**config.mk**
```make
export PLATFORM = ihp-sg13g2
export DESIGN_NAME = svga_pixel_fifo
export DESIGN_NICKNAME = d
export VERILOG_FILES = /design/src/rtl/svga_pixel_fifo.sv
export SDC_FILE = /design/constraint.sdc
export NUM_CORES = 1
export LEC_CHECK = 0
export BUFFER_PORTS_ARGS = -buffer_cell sg13g2_buf_4
export CAP_MARGIN = 30
export CORE_ASPECT_RATIO = 1.4
export CORE_UTILIZATION = 32
export CTS_CLUSTER_DIAMETER = 30
export DETAILED_ROUTE_END_ITERATION = 10
export PLACE_DENSITY = 0.46
export SKIP_LAST_GASP = 1
export SLEW_MARGIN = 20
export SYNTH_ARGS = -nofsm -noshare
export SYNTH_HDL_FRONTEND = slang
export SYNTH_SLANG_ARGS = --single-unit
```
**constraint.sdc**
```tcl
create_clock -name clk -period 4.1 [get_ports clk]
set_input_delay 0.615 -clock clk [delete_from_list [all_inputs] [get_ports clk]]
set_output_delay 0.615 -clock clk [all_outputs]
set_load 0.02 [all_outputs]
```
**src/rtl/svga_pixel_fifo.sv**
```systemverilog
// svga_pixel_fifo: elastic 12-bit RGB pixel buffer re-timed onto the SVGA
// raster. The producer writes through valid/ready with an sof marker. The
// raster side pops on de, aligned by frame_start.
// Optional build macro SVGA_PIXFIFO_UFLOW_MARK_EN: pixels blanked because of
// underflow or a short producer frame show magenta for one cycle, not black.
module svga_pixel_fifo #(
  parameter int DEPTH = 16,
  localparam int AW = $clog2(DEPTH)
) (
  input  logic          clk,
  input  logic          rst_n,
  input  logic          s_valid,
  output logic          s_ready,
  input  logic [11:0]   s_data,
  input  logic          s_sof,
  input  logic          de,
  input  logic          frame_start,
  input  logic          err_clr,
  output logic [3:0]    red,
  output logic [3:0]    green,
  output logic [3:0]    blue,
  output logic          uflow,
  output logic          desync,
  output logic [AW:0]   level
);

  typedef enum logic [1:0] {SYNC, ARMED, RUN} state_e;

`ifdef SVGA_PIXFIFO_UFLOW_MARK_EN
  localparam logic [11:0] MARK_RGB = 12'hF0F;
`else
  localparam logic [11:0] MARK_RGB = 12'h000;
`endif

  logic [12:0]  mem_q [DEPTH];
  logic [AW:0]  wr_ptr_q, rd_ptr_q, level_w;
  state_e       state_q, state_d;
  logic [11:0]  rgb_q, rgb_d;
  logic         uflow_q, desync_q;
  logic         set_uf, set_ds, mark;
  logic         push, pop, empty, full, head_sof;
  logic [12:0]  head;

  // Extra pointer bit distinguishes full from empty; the occupancy is the difference.
  assign level_w  = wr_ptr_q - rd_ptr_q;
  assign empty    = (level_w == '0);
  assign full     = (level_w == (AW+1)'(DEPTH));
  // No push-through when full: ready depends only on stored occupancy.
  assign s_ready  = !full;
  assign push     = s_valid && !full;
  assign head     = mem_q[rd_ptr_q[AW-1:0]];
  assign head_sof = !empty && head[12];

  // Storage array; pointers carry the reset, so the data needs none.
  always_ff @(posedge clk) begin
    if (push) mem_q[wr_ptr_q[AW-1:0]] <= {s_sof, s_data};
  end

  // Raster alignment decision: what to pop, what to show, which errors to raise.
  always_comb begin
    state_d = state_q;
    pop     = 1'b0;
    rgb_d   = 12'h000;
    set_uf  = 1'b0;
    set_ds  = 1'b0;
    mark    = 1'b0;
    case (state_q)
      SYNC: begin
        // Drop stale pixels until a frame head lines up with frame_start.
        if (frame_start && head_sof) state_d = ARMED;
        else if (!empty && !head_sof) pop = 1'b1;
      end
      ARMED: begin
        if (!frame_start && de && !empty) begin
          pop     = 1'b1;
          rgb_d   = head[11:0];
          state_d = RUN;
        end
      end
      RUN: begin
        if (frame_start) begin
          // A new frame start outranks de. Any leftover non-sof data means the producer frame was too long.
          if (empty)         state_d = SYNC;
          else if (head_sof) state_d = ARMED;
          else begin
            set_ds  = 1'b1;
            state_d = SYNC;
          end
        end else if (de) begin
          if (empty) begin
            set_uf  = 1'b1;
            mark    = 1'b1;
            state_d = SYNC;
          end else if (head_sof) begin
            // The producer frame was too short. Keep the sof pixel for the next frame.
            set_ds  = 1'b1;
            mark    = 1'b1;
            state_d = SYNC;
          end else begin
            pop   = 1'b1;
            rgb_d = head[11:0];
          end
        end
      end
      default: state_d = SYNC;
    endcase
    if (mark) rgb_d = MARK_RGB;
  end

  // Pointers, state, registered DAC pixel and sticky flags.
  always_ff @(posedge clk or negedge rst_n) begin
    if (!rst_n) begin
      wr_ptr_q <= '0;
      rd_ptr_q <= '0;
      state_q  <= SYNC;
      rgb_q    <= 12'h000;
      uflow_q  <= 1'b0;
      desync_q <= 1'b0;
    end else begin
      if (push) wr_ptr_q <= wr_ptr_q + 1'b1;
      if (pop)  rd_ptr_q <= rd_ptr_q + 1'b1;
      state_q  <= state_d;
      rgb_q    <= rgb_d;
      uflow_q  <= set_uf | (uflow_q & ~err_clr);
      desync_q <= set_ds | (desync_q & ~err_clr);
    end
  end

  assign red    = rgb_q[11:8];
  assign green  = rgb_q[7:4];
  assign blue   = rgb_q[3:0];
  assign uflow  = uflow_q;
  assign desync = desync_q;
  assign level  = level_w;

endmodule

```
* After elaboration in Yosys (flattened, before gate mapping)
Memories as Yosys holds them, arrays and structs flattened.
Index checks and enable logic that the tools add are counted.
** Storage, ports and cells
- Word-level logic and storage cells :: 74
- Memory bits (writable) :: 208
- Bits in read-only memories :: 0
- Memories kept :: 1
- Register bits :: 26
- Bits in latches :: 0
- Bits of input ports :: 19
** Operators by class
- Shift-type cells :: 0
- Magnitude comparators :: 0
- Equality and inequality tests :: 7
- Bitwise logic cells :: 5
- Add/sub/neg operators :: 3
- $mul :: 0
- Multiplexer cells :: 39
- Div/mod/pow operators :: 0
- Reductions and logical operators :: 13
** Memory list
- mem_q :: words 16, width 13, rd ports 1, clocked after memory_dff 0, wr ports 1, RTL line 35 : logic [12:0] mem_q [DEPTH];
** Operator list (count)
- 12-bit two-way mux :: 6
- 1-bit two-way mux :: 24
- 12-bit case mux with 2 select lines :: 1
- 2-bit two-way mux :: 6
- 5-bit by 1-bit adder with 5-bit output (second input constant) :: 2
- 1-bit logical AND :: 6
- 2-bit case mux with 3 select lines :: 1
- 5-bit == test (second input constant) :: 1
- 5-bit zero test :: 1
- 5-bit subtractor :: 1
- 1-bit zero test :: 4
- 2-bit inequality test (second input constant) :: 2
- 4-bit inequality test (second input constant) :: 1
- 4-bit AND reduction :: 1
- 3-bit inequality test (second input constant) :: 1
- 1-bit case mux with 3 select lines :: 1
- 1-bit AND :: 2
- 2-bit by 1-bit == test with 1-bit output (second input constant) :: 1
- 2-bit == test (second input constant) :: 1
- 2-bit zero test :: 1
- 1-bit OR :: 2
- 1-bit inverter :: 1

* Logic depth before layout (Yosys ltp)
- Depth in word-level cells :: 10
- Gate-level depth with buffers :: 11
- Depth with buffers taken out :: 7

* Worst setup path after synthesis
No wires, ideal clock.
- Path kind :: reg-to-output
- From :: register rd_ptr_q[3]
- To :: output port level[4]
- Arrival :: 1.185 ns
- Path slack :: 2.300 ns
- Path buffers :: 3
- Stages on the path, launching flop included :: 7
- Cells stage by stage :: dfrbpq_1 buf_4 buf_1 buf_1 nor2_1 nor2_1 xnor2_1
** Between the ends
- Longest elaborated chain between the ends :: 1
** Ends and longest elaborated chain
- from (decl) :: RTL line 36 : logic [AW:0] wr_ptr_q, rd_ptr_q, level_w;
- from (signal assigned) :: RTL line 121 : if (pop) rd_ptr_q <= rd_ptr_q + 1'b1;
- 5-bit subtractor :: RTL line 45 : assign level_w = wr_ptr_q - rd_ptr_q;
- to (decl) :: RTL line 24 : output logic [AW:0] level
Every way passes these cells.

* Final worst setup path
- From :: register wr_ptr_q[2]
- To :: memory mem_q[3][6]
** Between the ends
- Longest elaborated chain between the ends :: 6
** Ends and longest elaborated chain
- from (decl) :: RTL line 36
- from (signal assigned) :: RTL line 120 : if (push) wr_ptr_q <= wr_ptr_q + 1'b1;
- 5-bit subtractor :: RTL line 45
- 5-bit == test :: RTL line 47 : assign full = (level_w == (AW+1)'(DEPTH));
- 1-bit zero test :: RTL line 50 : assign push = s_valid && !full;
- 1-bit logical AND :: RTL line 50
- 1-bit two-way mux :: RTL line 56 : if (push) mem_q[wr_ptr_q[AW-1:0]] <= {s_sof, s_data};
- 1-bit two-way mux (implied by the code) :: RTL line 56
- to (decl) :: RTL line 35
Parallel ways exist; a longest one is shown, timed or not.

==> metrics.md <==
| Metric | Value |
|---|---|
| Post-CTS Setup Inserts | `0` |
| Tap Cells | `0` |
| Synth area leaders | `dfrbpq_1 56%, mux2_1 19%, mux4_1 12%, buf_16 2.0%, buf_1 1.5%` |
| Worst-skew pair later-pin latency | `0.32 ns` |
| Number of antenna-violating nets in the routed design | `0` |
| FF+latch area | `0.0115 mm²` |
| Final hold vios | `0` |
| WS Path Type | `flip-flop to flip-flop` |
| Net Sw Power | `2690 µW` |
| Yosys top cell by area | `dfrbpq_1` |
| Ys flop type | `dfrbpq_1` |
| Syn Inst Count | `724` |
| Comb power frac | `22.5%` |
| GRT Resource Usage Total | `6.57%` |
| FMAX | `415 MHz` |
| I/O Buffers | `38` |
| Placed insts | `967` |
| Global-route wire length before repair | `58900 µm` |
| Max VDD drop | `0.00316 V` |
| Req. time, crit path | `4.29 ns` |
| Core area | `0.0627 mm²` |
| Switching portion of total power | `21.3%` |
| Hold Path Class | `flip-flop to flip-flop` |
| Fin crit period | `2.41 ns` |
| Internal power | `9950 µW` |
| Placed cell areas | `0.0218 mm²` |
| Initial Utilization | `32.5%` |
| Clock sinks | `234` |
| CP endpoint kind | `flip-flop` |
| Worst slew margin | `68.2%` |
| Outcome | `finished, violations left` |
| Unique masters post-synth | `34` |
| Setup TNS | `0 ns` |
| Final Cell Area | `0.0267 mm²` |
| Top-area cell type share of the netlist area | `56.3%` |
| Final HPWL DP | `28600 µm` |
| DR iter-0 viols | `251` |
| # hold bufs at CTS | `0` |
| Clock root buffer | `buf_16` |
| Avg Inst Size Synth | `28.1 µm²` |
| Largest net degree at the start of global routing | `17` |
| Startpoint Class | `flip-flop` |
| Period utilization | `58.8%` |
| Vias in the first global route | `7175` |
| RSZ-0062 raised after global routing | `no` |
| Worst-margin pin slew | `0.799 ns` |
| DR vias | `6327` |
| Most frequent cell after synthesis | `dfrbpq_1` |
| Final count of pins violating max slew | `0` |
| Clock share of power | `38.5%` |
| GPL Wtd Cong | `0.460` |
| Final instance count without filler cells | `1109` |
| Initial antenna violation count | `0` |
| #FFs+latches synth | `234` |
| Synth cell count leaders | `234 x dfrbpq_1, 215 x mux2_1, 64 x mux4_1` |
| Die Area | `0.0828 mm²` |
| Max-fanout violation count | `1` |
| DRC violations left | `0` |
| Seq pwr share | `39.1%` |
| Routed wire per std cell | `36.0 µm` |
| # diodes | `0` |
| Multi-input gate area | `0.00769 mm²` |
| Clock H-tree levels | `4` |
| WL final | `39900 µm` |
| YS warnings | `1` |
| Resized Gates After CTS | `0` |
| Violated checks | `fanout limit` |
| Share of layout cells above drive strength 1 | `17.7%` |
| Total CTS buffers | `88` |
| Max-cap violations | `0` |
| Pleak | `2.49 µW` |
| Register area share after synthesis | `56.3%` |
| Worst Path Max Fanout | `8` |
| Die Wd | `248 µm` |
| Area grow syn2layout | `31.3%` |
| Fill cells | `3581` |
| FP Rows | `78` |
| Finish-stage setup viols | `0` |
| GRT overflow | `0` |
| Layout Nets | `1076` |
| CTS tree | `built` |
| CTS max path bufs | `3` |
| Num ports | `39` |
| Clock slew at reported path FFs | `0.02 ns` |
| Routed vias/inst | `5.71` |
| Data arrival, critical path | `2.60 ns` |
| Final Skew | `0.00832 ns` |
| Power density over the cells | `473 mW/mm²` |
| Post-synthesis cell area | `0.0204 mm²` |
| 1st-pass router iterations | `4` |
| Die Span Y | `334 µm` |
-- per-stage QoR --
stage               hold WS, ns  utilization [%]  total power, µW  setup slack (ns)
floorplan                 0.286                -             7210              2.30
global placement          0.285             34.8             7860              1.63
detailed placement        0.286             34.8             7850              1.66
CTS                       0.292             42.7            12800              1.63
global route              0.309             42.7            13100              1.44
finish                    0.287             42.7            12600              1.69
-- flip-flops by register name, summed over array words and instances (netlist names) --
name and cells:
desync 1, mem_q 208, rd_ptr_q 5, uflow 1, rgb_q 12, state_q 2
wr_ptr_q 5
-- logic make-up after synthesis --
| kind of cell | count (synthesis) | synth area share (%) |
|---|---|---|
| AOI/OAI and AO/OA | 24 | 1.27 |
| xor gates and xnor gates | 17 | 1.21 |
| buffers and inverters | 87 | 5.99 |
| DFF | 234 | 56.3 |
| muxes | 279 | 31.1 |
| other | 1 | 0.0356 |
| and+or+nand+nor | 82 | 4.13 |
-- critical path, stage by stage, from the launching register on --
cell      delay [ns]
dfrbpq_1        0.27
nor2b_2         0.20
or3_1           0.17
a21oi_1         0.10
mux2_1          0.14
a21oi_2         0.18
nand4_1         0.71
buf_2           0.35
mux2_1          0.18
-- worst paths after layout --
check | startpoint | slack (ns) | cells after the start | end
max | wr_ptr_q[2]$_DFFE_PN0P_ | 1.69 | 8 | mem_q[3][6]$_DFFE_PP_
min | uflow$_DFF_PN0_ | 0.29 | 2 | uflow$_DFF_PN0_
max reg2reg | wr_ptr_q[2]$_DFFE_PN0P_ | 1.69 | 8 | mem_q[3][6]$_DFFE_PP_
min reg2reg | uflow$_DFF_PN0_ | 0.29 | 2 | uflow$_DFF_PN0_
max in group asynchronous | rst_n | 2.96 | 3 | rd_ptr_q[0]$_DFFE_PN0P_
min in group asynchronous | rst_n | 0.51 | 1 | rgb_q[0]$_DFF_PN0_
-- power by group through the flow --
stage               combinational [µW]  clock (µW)  sequential, µW
detailed placement                2880           0            4980
finish                            2840        4870            4940
CTS                               2900        4900            4960
global placement                  2880           0            4980
global route                      3090        5030            5030
floorplan                         2400           0            4800
-- cell type report --
type	instances	area share, %
multi-input combinational	402	28.7
inverter	9	0.190
sequential	234	42.9
clock buffer	109	17.6
tie	208	5.64
clock inverter	33	0.828
timing repair buffer	114	4.16
-- cell usage in the layout (no fill, tap or decap), drive strengths merged --
| cell | netlist | layout |
|---|---|---|
| a221oi | 3 | 3 |
| a21oi | 13 | 13 |
| mux2 | 215 | 215 |
| nand4 | 8 | 8 |
| nor3 | 8 | 8 |
| inv | 9 | 42 |
| o21ai | 5 | 5 |
| tiehi | 1 | 208 |
| nor4 | 4 | 4 |
| or3 | 1 | 1 |
| a21o | 2 | 2 |
| and2 | 3 | 3 |
| buf | 78 | 223 |
| a22oi | 1 | 1 |
| dfrbpq | 234 | 234 |
| nand2 | 14 | 14 |
| mux4 | 64 | 64 |
| nor2 | 10 | 10 |
| nand2b | 7 | 7 |
| xnor2 | 11 | 11 |
| nand3 | 6 | 6 |
| xor2 | 6 | 6 |
| nor2b | 21 | 21 |
-- routing by layer --
| layer | wire length (µm) | vias to the layer above | global-route usage (%) |
|---|---|---|---|
| Metal1 | - | 3429 | - |
| Metal2 | 22300 | 2870 | 16.6 |
| Metal3 | 17400 | 28 | 10.3 |
| Metal4 | 202 | 0 | 0 |
| Metal5 | 0 | - | 0 |
Note: power is estimated with default switching activity, not from simulation.
